**config.mk**
```make
export PLATFORM = ihp-sg13g2
export DESIGN_NAME = bit_unpacker
export DESIGN_NICKNAME = d
export VERILOG_FILES = /design/src/rtl/bit_unpacker.sv
export SDC_FILE = /design/constraint.sdc
export NUM_CORES = 1
export LEC_CHECK = 0
export BUFFER_PORTS_ARGS = -buffer_cell sg13g2_buf_2
export CORE_ASPECT_RATIO = 0.9
export CORE_UTILIZATION = 68
export CTS_CLUSTER_SIZE = 8
export DETAILED_ROUTE_END_ITERATION = 10
export PLACE_DENSITY = 0.95
export SLEW_MARGIN = 10
export SYNTH_ARGS = -nofsm -noshare
export SYNTH_HDL_FRONTEND = slang
export SYNTH_SLANG_ARGS = --single-unit
```
**constraint.sdc**
```tcl
create_clock -name clk -period 6.2 [get_ports clk]
set_clock_uncertainty 0.15 [all_clocks]
set_input_delay 0.62 -clock clk [delete_from_list [all_inputs] [get_ports clk]]
set_output_delay 0.62 -clock clk [all_outputs]
set_load 0.02 [all_outputs]
```
**src/rtl/bit_unpacker.sv**
```systemverilog
// Decoder-side bit reservoir: takes packed bytes MSB-first and serves 1..MAX_REQ bit requests,
// zero-padding past end-of-stream so the arithmetic decoder can flush.
module bit_unpacker #(
    parameter int unsigned MAX_REQ = 16,
    parameter int unsigned BUF_W   = 32
) (
    input  logic               clk,
    input  logic               rst,
    input  logic               clr,
    input  logic [7:0]         byte_in,
    input  logic               byte_valid,
    output logic               byte_ready,
    input  logic               stream_end,
    input  logic               req_valid,
    input  logic [4:0]         req_count,
    output logic               req_ready,
    output logic [MAX_REQ-1:0] bits_out,
    output logic               bits_valid,
    output logic [5:0]         fill_level,
    output logic               pad_active
);

    logic [BUF_W-1:0]   res_q, res_d;
    logic [5:0]         fill_q, fill_d;
    logic               eos_q, eos_d;
    logic               pad_q, pad_d;
    logic [MAX_REQ-1:0] bits_q, bits_d;
    logic               valid_q, valid_d;

    logic [5:0]         n;
    logic               req_fire;
    logic               byte_fire;
    logic [MAX_REQ-1:0] top;
    logic [BUF_W-1:0]   res_after;
    logic [5:0]         fill_after;

    always_comb begin
        n = (req_count > 5'(MAX_REQ)) ? 6'(MAX_REQ) : {1'b0, req_count};
    end

    // Gated with rst so both handshakes read 0 while reset is held.
    assign byte_ready = rst & ~eos_q & (fill_q <= 6'(BUF_W - 8));
    assign req_ready  = rst & (eos_q | (fill_q >= n));
    assign req_fire   = req_valid & req_ready;
    assign byte_fire  = byte_valid & byte_ready;

    // Bits below fill are always zero, so extraction past fill yields the padding for free.
    always_comb begin
        res_d      = res_q;
        fill_d     = fill_q;
        eos_d      = eos_q;
        pad_d      = pad_q;
        bits_d     = bits_q;
        valid_d    = 1'b0;
        top        = res_q[BUF_W-1 -: MAX_REQ];
        res_after  = res_q;
        fill_after = fill_q;

        if (req_fire) begin
            bits_d    = top >> (6'(MAX_REQ) - n);
            res_after = res_q << n;
            valid_d   = 1'b1;
            if (n > fill_q) begin
                fill_after = '0;
                pad_d      = 1'b1;
            end else begin
                fill_after = fill_q - n;
            end
        end

        // The byte lands after whatever survives this cycle's request.
        if (byte_fire) begin
            res_d  = res_after | ({byte_in, {(BUF_W - 8){1'b0}}} >> fill_after);
            fill_d = fill_after + 6'd8;
        end else begin
            res_d  = res_after;
            fill_d = fill_after;
        end

        if (stream_end) begin
            eos_d = 1'b1;
        end

        if (clr) begin
            res_d   = '0;
            fill_d  = '0;
            eos_d   = 1'b0;
            pad_d   = 1'b0;
            bits_d  = '0;
            valid_d = 1'b0;
        end
    end

    always_ff @(posedge clk or negedge rst) begin
        if (!rst) begin
            res_q   <= '0;
            fill_q  <= '0;
            eos_q   <= 1'b0;
            pad_q   <= 1'b0;
            bits_q  <= '0;
            valid_q <= 1'b0;
        end else begin
            res_q   <= res_d;
            fill_q  <= fill_d;
            eos_q   <= eos_d;
            pad_q   <= pad_d;
            bits_q  <= bits_d;
            valid_q <= valid_d;
        end
    end

    assign bits_out   = bits_q;
    assign bits_valid = valid_q;
    assign fill_level = fill_q;
    assign pad_active = pad_q;

endmodule

```
==> flow_summary_export.csv, run 1 <==
group,metric,value,unit
status,outcome,"complete, but fails checks",
status,violations,"fanout limit",
cells_and_area,final_common_cell,"mux2_1",
pwr,p_switching,0.224,mW
synthesis,postSynthRegisterBits,57,
timing,finalCritPeriodShare,48.8,%
clock_network,cts_sinks,57,
clock_network,cts.clk_slew.worst_paths,0.03,ns
detailed_routing,vias,6341,
clock_network,clk_latency,0.34,ns
cells_and_area,syn_to_final_growth,7.13,%
cells_and_area,final_cell_mix,"mux2_1 (97), buf_1 (74), nand2_1 (68)",
detailed_routing,wire_per_inst,34.1,um
detailed_routing,initialDrtViolationCount,908,
clock_network,cts.path.max_buffers,2,
placement,placedInstanceArea,10500,um2
cells_and_area,fin_util,74.9,%
synthesis,avgSynthCellArea,14.3,um2
die,rows,30,
timing,slew_headroom,76.8,%
detailed_routing,drc_errors,0,
job,max_cap_violations,0,
clock_network,cts_root_buf,"buf_4",
timing,min_period,3.03,ns
pwr,pwr-share-comb,16.4,%
clock_network,cts_tree,"built",
hold_path,min_path_type,"reg2reg",
synthesis,syn-cell-area,10200,um2
timing,fmax,0.330,GHz
die,die-area,24700,um2
timing,layout_setup_ws,3.17,ns
detailed_routing,viasPerCell,8.12,
synthesis,yosysWarnings,1,
timing,setup_viol,0,
placement,pre_cts_ws,2.91,ns
worst_setup_path,arrival,3.09,ns
detailed_routing,ant_nets,0,
clock_network,hold_buffers,0,
global_route,grt_pass1_wl,40.7,mm
worst_setup_path,path_cells,"buf_2, buf_1, nor2b_1, a221oi_1, o21ai_1, a21oi_1, a21oi_1, nor2_1, buf_1, mux2_1, mux4_1, a221oi_1, nor2_1",
clock_network,numCtsBuffers,17,
pwr,sw_frac_of_total,22.3,%
placement,place_congestion,0.618,
detailed_routing,routed_wl,26.7,mm
timing,timing.setup.tns,0,ns
synthesis,synth.distinct_cells,37,
die,n_tap_cell,0,
die,io_pins,45,
pwr,peakVddDrop,0.800,mV
timing,rsz0062_at_grt,"false",
cells_and_area,antenna_cells,0,
die,die_w,164,um
worst_setup_path,crit_fanout,8,
cells_and_area,drive_gt1_share,9.35,%
global_route,grt_pass1_vias,5805,
worst_setup_path,critPathMaxStageDelay,0.35,ns
die,die_y,151,um
timing,drv_fanout,1,
pwr,p_per_area,92.3,nW/um2
pwr,pwr-share-clk,31.6,%
cells_and_area,layout.nets,795,
clock_network,cts_max_level,4,
worst_setup_path,required,6.27,ns
cells_and_area,final_cell_area,10900,um2
clock_network,cts_setup_buffers,0,
synthesis,syn_inst,712,
die,placeableCoreArea,14500,um2
pwr,p_seq_share,52.0,%
die,initial_utilization,69.9,%
detailed_routing,drt_first_pass_iters,5,
pwr,p_int,0.780,mW
timing,worst_pin_slew,0.582,ns
timing,hold_violations,0,
worst_setup_path,start_kind,"input pin",
global_route,grt.overflow.total,0,
clock_network,cts_resized,0,
worst_setup_path,crit_path_end_kind,"flip-flop",
worst_setup_path,crit_type,"in2reg",
worst_setup_path,slowest_stage,"a21oi_1",
global_route,antenna_found_initial,0,
pwr,total_power,1.00,mW
placement,dp_hpwl,20.9,mm
global_route,grt_max_degree,17,
global_route,track_usage,14.8,%
synthesis,yosysSeqAreaShare,27.5,%
placement,io_buffer_count,44,
timing,maxSlewViolCount,0,
synthesis,synthesis.nets,731,
pwr,p_leak,299,nW
## sequential cells by signal, summed over array words and instances, names as in the netlist
name	count
bits_out	16
bits_valid	1
eos_q	1
pad_active	1
fill_level	6
res_q	32
## power by group through the flow
stage	clock, mW	combinational, mW	sequential [mW]
finish	0.317	0.165	0.522
global route	0.338	0.174	0.523
CTS	0.319	0.160	0.522
detailed placement	0	0.159	0.527
global placement	0	0.153	0.526
floorplan	0	0.115	0.526
## final cells by class
type | count | area [um2]
Fill cell | 626 | 3650
Clock inverter | 7 | 38.1
Multi-Input combinational cell | 552 | 6550
Clock buffer | 17 | 392
Inverter | 30 | 169
Timing Repair Buffer | 118 | 936
Sequential cell | 57 | 2790
## worst paths after layout
kind	startpoint	end	slack (ns)	depth (start not counted)
setup reg to reg	fill_level[2]	res_q[24]	3.33	11
hold / removal	bits_out[3]	bits_out[3]	0.14	2
setup / recovery	req_count[1]	res_q[24]	3.17	13
min in group asynchronous	rst	res_q[15]	0.72	2
max in group asynchronous	rst	bits_out[9]	4.37	5
hold reg to reg	bits_out[3]	bits_out[3]	0.14	2
## synthesized netlist by cell type
master     n  area share [%]
a21o_1    17             2.1
a21oi_1   62             5.5
a21oi_2    2            0.29
a221oi_1  31             4.4
a22oi_1   32             3.4
and2_1    14             1.3
and3_1     6            0.75
and4_1     1            0.14
buf_1     52             3.7
buf_2     14             1.3
buf_4      3            0.43
buf_8      4            0.93
dfrbpq_1  57              27
inv_1     29             1.6
inv_4      1            0.11
mux2_1    97              17
mux4_1    16             6.0
nand2_1   68             4.9
nand2_2    2            0.21
nand2b_1  15             1.3
nand2b_2   1            0.14
nand3_1   10            0.89
nand3b_1   2            0.25
nand4_1    4            0.43
nor2_1    65             4.6
nor2_2     2            0.21
nor2b_1   14             1.3
nor3_1    17             1.5
nor3_2     2            0.32
nor4_1     4            0.43
nor4_2     2            0.43
o21ai_1   54             4.8
or2_1      4            0.36
or3_1      1            0.13
or4_1      2            0.29
xnor2_1    4            0.57
xor2_1     1            0.14
## metrics by stage
stage / hold slack (ns) / instances
detailed placement: 0.132 / 757
global route: 0.155 / 781
finish: 0.140 / 781
global placement: 0.120 / 757
floorplan: 0.157 / 712
CTS: 0.141 / 781
## layer usage
layer / wire length (um) / track usage (%)
Metal5: 422 / 0.321
Metal4: 3710 / 1.40
Metal3: 11300 / 22.0
Metal2: 11200 / 37.4
## worst max-delay path, delay by kind of cell
family / cells / cell delay (ns)
buffers and inverters: 3 / 0.43
muxes: 2 / 0.51
AOI/OAI and AO/OA: 5 / 1.17
and+or+nand+nor: 3 / 0.36
## kinds of logic (layout without fill, tap and decap cells)
logic type | after synthesis | after routing | share of synthesized area, %
mux | 113 | 113 | 23.3
compound gates | 198 | 198 | 20.6
flops | 57 | 57 | 27.5
buf+inv | 103 | 172 | 7.99
simple gates | 236 | 236 | 19.8
xor+xnor | 5 | 5 | 0.715
(Power assumes the default switching activity.)
==> run 2, diff against run 1 <==
--- a/config.mk
+++ b/config.mk
@@ -5,12 +5,13 @@
 export SDC_FILE = /design/constraint.sdc
 export NUM_CORES = 1
 export LEC_CHECK = 0
+export ABC_AREA = 1
 export BUFFER_PORTS_ARGS = -buffer_cell sg13g2_buf_2
 export CORE_ASPECT_RATIO = 0.9
-export CORE_UTILIZATION = 68
+export CORE_UTILIZATION = 62
 export CTS_CLUSTER_SIZE = 8
 export DETAILED_ROUTE_END_ITERATION = 10
-export PLACE_DENSITY = 0.95
+export PLACE_DENSITY = 0.89
 export SLEW_MARGIN = 10
 export SYNTH_ARGS = -nofsm -noshare
 export SYNTH_HDL_FRONTEND = slang
==> constraint.sdc (replaced) <==
create_clock -name clk -period 3.1 [get_ports clk]
set_clock_uncertainty 0.15 [all_clocks]
set_input_delay 0.31 -clock clk [delete_from_list [all_inputs] [get_ports clk]]
set_output_delay 0.31 -clock clk [all_outputs]
set_load 0.02 [all_outputs]
==> run 2 against run 1 <==
Compared with the run above: the run still ends with fanout limit unresolved; core utilization shrank 3.8 points; non-clock buffer count increased by 14; wire length fell by 7.9%; register-to-register slack lost 2.9 ns; sequential cell count did not move; synthesized area is 5.8% lower; clock-buffer cell count unchanged; clock power increased by 98%; synthesized cell count up 20%; largest cell class unchanged; largest power group unchanged.
==> flow_summary_export.csv, run 2 <==
group,metric,value,unit
detailed_routing,viasPerCell,7.06,
cells_and_area,drive_gt1_share,8.25,%
cells_and_area,nFillCells,719,
global_route,grt_pass1_wl,39.1,mm
cells_and_area,final_cell_mix,"nand2_1 (147), o21ai_1 (125), a21oi_1 (97)",
timing,finalCritPeriodShare,87.3,%
pwr,pwr-share-comb,21.8,%
pwr,p_int,1.61,mW
status,violations,"fanout limit",
pwr,pwr-share-clk,28.7,%
cells_and_area,final_common_cell,"nand2_1",
timing,drv_fanout,1,
synthesis,synthTopCellsByArea,"dfrbpq_1 (29%), o21ai_1 (12%), nand2_1 (11%)",
global_route,grt.overflow.total,0,
synthesis,synth.distinct_cells,29,
die,placeableCoreArea,14800,um2
worst_setup_path,critPathLaunch,"fill_level[1]",
pwr,p_seq_share,49.6,%
synthesis,yosysMostFrequentCell,"nand2_1",
die,n_tap_cell,0,
die,rows,30,
worst_setup_path,required,3.14,ns
die,io_pins,45,
timing,min_period,2.71,ns
global_route,track_usage,13.1,%
clock_network,cts_max_level,4,
worst_setup_path,start_kind,"flip-flop",
cells_and_area,antenna_cells,0,
timing,slew_headroom,88.4,%
global_route,grt_max_degree,17,
job,max_cap_violations,0,
synthesis,synth_ff_type,"dfrbpq_1",
worst_setup_path,regToRegSetupSlack,0.39,ns
timing,rsz0062_at_grt,"false",
timing,layout_setup_ws,0.394,ns
global_route,antenna_found_initial,0,
die,initial_utilization,64.6,%
detailed_routing,vias,6675,
synthesis,syn-cell-area,9570,um2
detailed_routing,routed_wl,24.6,mm
pwr,p_per_area,208,nW/um2
worst_setup_path,crit_type,"reg2reg",
placement,dp_hpwl,19.4,mm
synthesis,synth.largest_area_cell,"dfrbpq_1",
worst_setup_path,r2r_end,"res_q[23]",
detailed_routing,initialDrtViolationCount,776,
pwr,peakVddDrop,8.18,mV
worst_setup_path,crit_end,"res_q[23]",
pwr,p_leak,325,nW
timing,maxSlewViolCount,0,
timing,hold_violations,0,
cells_and_area,syn_to_final_growth,9.98,%
worst_setup_path,reg2reg_depth,17,
worst_setup_path,crit_path_end_kind,"flip-flop",
synthesis,syn_inst,851,
cells_and_area,largest_reg_flops,32,
synthesis,synthesis.nets,870,
status,outcome,"complete, but fails checks",
pwr,p_switching,0.577,mW
clock_network,cts_setup_buffers,0,
placement,io_buffer_count,44,
timing,hold_ws,0.0500,ns
detailed_routing,wire_per_inst,26.0,um
die,die-area,25400,um2
clock_network,hold_buffers,0,
detailed_routing,drc_errors,0,
worst_setup_path,r2r_start,"fill_level[1]",
global_route,grt_pass1_vias,6156,
timing,setup_viol,0,
detailed_routing,ant_nets,0,
synthesis,yosysTopAreaCellShare,29.2,%
clock_network,clk_latency,0.33,ns
synthesis,yosysWarnings,1,
placement,place_congestion,0.556,
clock_network,cts_root_buf,"buf_4",
synthesis,yosysSeqAreaShare,29.2,%
clock_network,cts_sinks,57,
cells_and_area,regMostFlops,"res_q",
clock_network,cts_resized,0,
clock_network,cts_tree,"built",
cells_and_area,layout.nets,959,
hold_path,min_path_type,"in2reg",
timing,worst_pin_slew,0.290,ns
detailed_routing,drt_first_pass_iters,5,
timing,timing.setup.tns,0,ns
die,die_w,166,um
synthesis,postSynthRegisterBits,57,
synthesis,synth_common_cells,"nand2_1 (147), o21ai_1 (125), a21oi_1 (97)",
clock_network,numCtsBuffers,17,
timing,fmax,0.370,GHz
clock_network,cts.clk_slew.worst_paths,0.03,ns
pwr,sw_frac_of_total,26.4,%
clock_network,cts.path.max_buffers,2,
die,die_y,153,um
synthesis,avgSynthCellArea,11.2,um2
worst_setup_path,crit_fanout,8,
worst_setup_path,arrival,2.75,ns
placement,pre_cts_ws,0.196,ns
==> run 2: cell type report <==
cell class	instances	area, um2	share of cell area (%)
Clock inverter	7	38.1	0.362
Multi-Input combinational cell	648	5790	55.0
Inverter	84	472	4.48
Clock buffer	17	392	3.72
Timing Repair Buffer	132	1040	9.86
Sequential cell	57	2790	26.5
==> run 2: worst min-delay path by stage <==
stage,start,endpoint,slack [ns],cells after the start
after floorplan,eos_q,pad_active,0.15,2
after global placement,pad_active,pad_active,0.13,2
after detailed placement,bits_out[10],bits_out[10],0.14,2
after CTS,stream_end,eos_q,0.03,3
after global routing,stream_end,eos_q,0.03,3
final,stream_end,eos_q,0.05,3
==> run 2: kinds of logic (layout without fill, tap and decap cells) <==
group | count (synthesis) | after routing | share of synthesized area [%]
buf+inv | 146 | 240 | 10.3
simple gates | 377 | 377 | 32.5
mux | 11 | 11 | 2.09
flops | 57 | 57 | 29.2
compound gates | 255 | 255 | 25.2
xor+xnor | 5 | 5 | 0.759
==> run 2: stage by stage <==
stage / cell area (um2) / utilization (%) / total power, mW / cells
after detailed placement: 10100 / 68.2 / 1.54 / 921
after CTS: 10500 / 71.1 / 2.17 / 945
after global placement: 10100 / 68.2 / 1.53 / 921
after floorplan: 9570 / - / 1.40 / 851
final: 10500 / 71.1 / 2.19 / 945
after global routing: 10500 / 71.1 / 2.27 / 945
==> run 2: power by group through the flow <==
stage | clock (mW) | sequential (mW) | combinational [mW]
after floorplan | 0 | 1.10 | 0.309
after global placement | 0 | 1.09 | 0.439
after detailed placement | 0 | 1.09 | 0.453
after CTS | 0.628 | 1.08 | 0.461
after global routing | 0.665 | 1.09 | 0.517
final | 0.627 | 1.08 | 0.475
==> run 2: layer usage <==
metal   share of wire (%)  routed length [um]  global-route usage, %
Metal2                 45               11100                   34.6
Metal3                 42               10300                   19.0
Metal4                 12                2960                  0.954
Metal5               0.55                 135                      0
==> run 2: worst max-delay path: stages (launching register included) <==
cell,delay (ns)
dfrbpq_1,0.25
nor2_2,0.07
o21ai_1,0.14
nand2_2,0.08
nand2_2,0.05
nand2_2,0.06
nand2_2,0.05
nand2_2,0.06
nand4_1,0.07
nand3_1,0.23
inv_2,0.08
buf_1,0.17
a21o_1,0.18
inv_1,0.12
nor2_1,0.27
buf_1,0.25
nand3_1,0.17
a21oi_1,0.11
==> run 3, diff against run 2 <==
--- a/config.mk
+++ b/config.mk
@@ -9,6 +9,7 @@
 export BUFFER_PORTS_ARGS = -buffer_cell sg13g2_buf_2
 export CORE_ASPECT_RATIO = 0.9
 export CORE_UTILIZATION = 62
+export CTS_BUF_LIST = sg13g2_buf_16
 export CTS_CLUSTER_SIZE = 8
 export DETAILED_ROUTE_END_ITERATION = 10
 export PLACE_DENSITY = 0.89
==> run 3 against run 2 <==
Compared with the run above: the run still ends with fanout limit unresolved; sequential cell count unchanged; setup slack lost 0.089 ns; design area rose by 3.6%; critical endpoint unchanged; largest cell class unchanged; largest power group is now the clock network.
==> flow_summary_export.csv, run 3 (synthesized netlist as in run 2, its figures left out) <==
group,metric,value,unit
placement,placedInstanceArea,10100,um2
clock_network,cts_setup_buffers,0,
worst_setup_path,r2r_start,"fill_level[1]",
clock_network,cts_resized,0,
placement,place_congestion,0.556,
cells_and_area,final_cell_mix,"nand2_1 (147), o21ai_1 (125), a21oi_1 (97)",
detailed_routing,drt_first_pass_iters,5,
pwr,pwr-share-comb,17.9,%
detailed_routing,initialDrtViolationCount,838,
worst_setup_path,crit_type,"in2reg",
worst_setup_path,slowest_stage,"nor2_1",
timing,maxSlewViolCount,0,
hold_path,hp-start,"stream_end",
pwr,p_per_area,245,nW/um2
detailed_routing,wl_metal2,11.4,mm
pwr,p_seq_share,40.6,%
global_route,grt_max_degree,17,
clock_network,cts_tree,"built",
clock_network,numCtsBuffers,17,
worst_setup_path,arrival,2.73,ns
cells_and_area,fin_util,73.6,%
worst_setup_path,start_kind,"input pin",
timing,timing.setup.tns,0,ns
detailed_routing,wl_metal3,10.5,mm
detailed_routing,routed_wl,25.5,mm
worst_setup_path,crit_path_end_kind,"flip-flop",
cells_and_area,layout.nets,959,
global_route,grt_pass1_wl,40.3,mm
global_route,grt_pass1_vias,6216,
timing,drv_fanout,1,
placement,dp_hpwl,19.4,mm
detailed_routing,ant_nets,0,
clock_network,cts_max_level,4,
die,n_tap_cell,0,
pwr,p_leak,319,nW
cells_and_area,final_common_cell,"nand2_1",
timing,rsz0062_at_grt,"false",
cells_and_area,drive_gt1_share,8.25,%
pwr,p_int,2.01,mW
detailed_routing,viasPerCell,7.21,
placement,pre_cts_ws,0.196,ns
global_route,track_usage,13.7,%
pwr,sw_frac_of_total,24.7,%
pwr,pwr-share-clk,41.5,%
die,die-area,25400,um2
die,io_pins,45,
worst_setup_path,required,3.04,ns
die,initial_utilization,64.6,%
die,die_y,153,um
timing,layout_setup_ws,0.305,ns
timing,hold_violations,0,
worst_setup_path,regToRegSetupSlack,0.42,ns
pwr,peakVddDrop,3.67,mV
hold_path,min_path_type,"in2reg",
status,outcome,"complete, but fails checks",
worst_setup_path,crit_fanout,8,
timing,min_period,2.79,ns
global_route,antenna_found_initial,0,
pwr,p_switching,0.660,mW
clock_network,hold_buffers,0,
worst_setup_path,path_cells,"buf_2, inv_8, nand2_2, nor2_2, o21ai_1, nand2_2, nand2_2, nand2_2, nand2_2, nand2_2, nand4_1, nand3_1, inv_2, buf_1, a21o_1, inv_1, nor2_1, buf_1, nand3_1, a21oi_1",
job,max_cap_violations,0,
timing,setup_viol,0,
clock_network,cts.path.max_buffers,2,
status,violations,"fanout limit",
die,placeableCoreArea,14800,um2
clock_network,cts_root_buf,"buf_16",
cells_and_area,regMostFlops,"res_q",
detailed_routing,dr_wl_metal4,3.56,mm
worst_setup_path,critPathLaunch,"req_count[4]",
die,die_w,166,um
clock_network,cts_sinks,57,
cells_and_area,antenna_cells,0,
timing,fmax,0.358,GHz
cells_and_area,largest_reg_flops,32,
detailed_routing,drc_errors,0,
global_route,grt.overflow.total,0,
cells_and_area,final_cell_area,10900,um2
timing,slew_headroom,87.8,%
timing,finalCritPeriodShare,90.2,%
timing,worst_pin_slew,0.305,ns
worst_setup_path,cp_common_cell,"nand2_2",
placement,io_buffer_count,44,
cells_and_area,syn_to_final_growth,13.9,%
clock_network,cts.clk_slew.worst_paths,0.02,ns
clock_network,clk_latency,0.22,ns
worst_setup_path,critPathMaxStageDelay,0.27,ns
die,rows,30,
detailed_routing,vias,6813,
detailed_routing,wire_per_inst,27.0,um
[run 3: cell count changes in the layout (fill, tap and decap cells not counted)]
cell / before / now
buf_4: 1 / 0
buf_16: 0 / 17
buf_8: 16 / 0
[run 3: layout make-up]
| type | count | area, um2 |
|---|---|---|
| fillers | 658 | 3900 |
| inverters | 84 | 472 |
| flip-flops and latches | 57 | 2790 |
| clock inverters | 7 | 38.1 |
| multi-input cells | 648 | 5790 |
| clock buffers | 17 | 771 |
| repair buffers | 132 | 1040 |
[run 3: final timing paths]
| path | endpoint | cells past startpoint |
|---|---|---|
| worst min-delay path | eos_q | 3 |
| worst max register to register | res_q[23] | 17 |
| worst max-delay path | res_q[23] | 20 |
| min in group asynchronous | fill_level[5] | 2 |
| max in group asynchronous | res_q[7] | 6 |
| worst min register to register | bits_out[10] | 2 |
[run 3: stage by stage]
step / hold WS [ns] / instances / power (mW)
final: 0.133 / 945 / 2.67
after global routing: 0.124 / 945 / 2.75
after CTS: 0.115 / 945 / 2.65
after detailed placement: 0.142 / 921 / 1.54
after global placement: 0.134 / 921 / 1.53
after floorplan: 0.145 / 851 / 1.40
[run 3: power groups by stage]
stage          clock network [mW]  registers (mW)  logic [mW]
3_3_place_gp                    0            1.09       0.439
5_1_grt                      1.15            1.09       0.519
4_1_cts                      1.11            1.08       0.463
6_report                     1.11            1.09       0.478
2_1_floorplan                   0            1.10       0.309
3_5_place_dp                    0            1.09       0.453
[run 3: critical path: cells and delay by family]
family	cells	cell delay [ns]
AO/OA/AOI/OAI	3	0.41
buffers and inverters	6	0.80
AND/OR/NAND/NOR	11	1.21
[run 3: metal layers]
layer	global-route usage [%]	share of wire, %	up-vias
Metal4	1.58	14	15
Metal2	36.2	45	3064
Metal3	19.3	41	656
Metal1	-	-	3078
Metal5	0	0.24	-
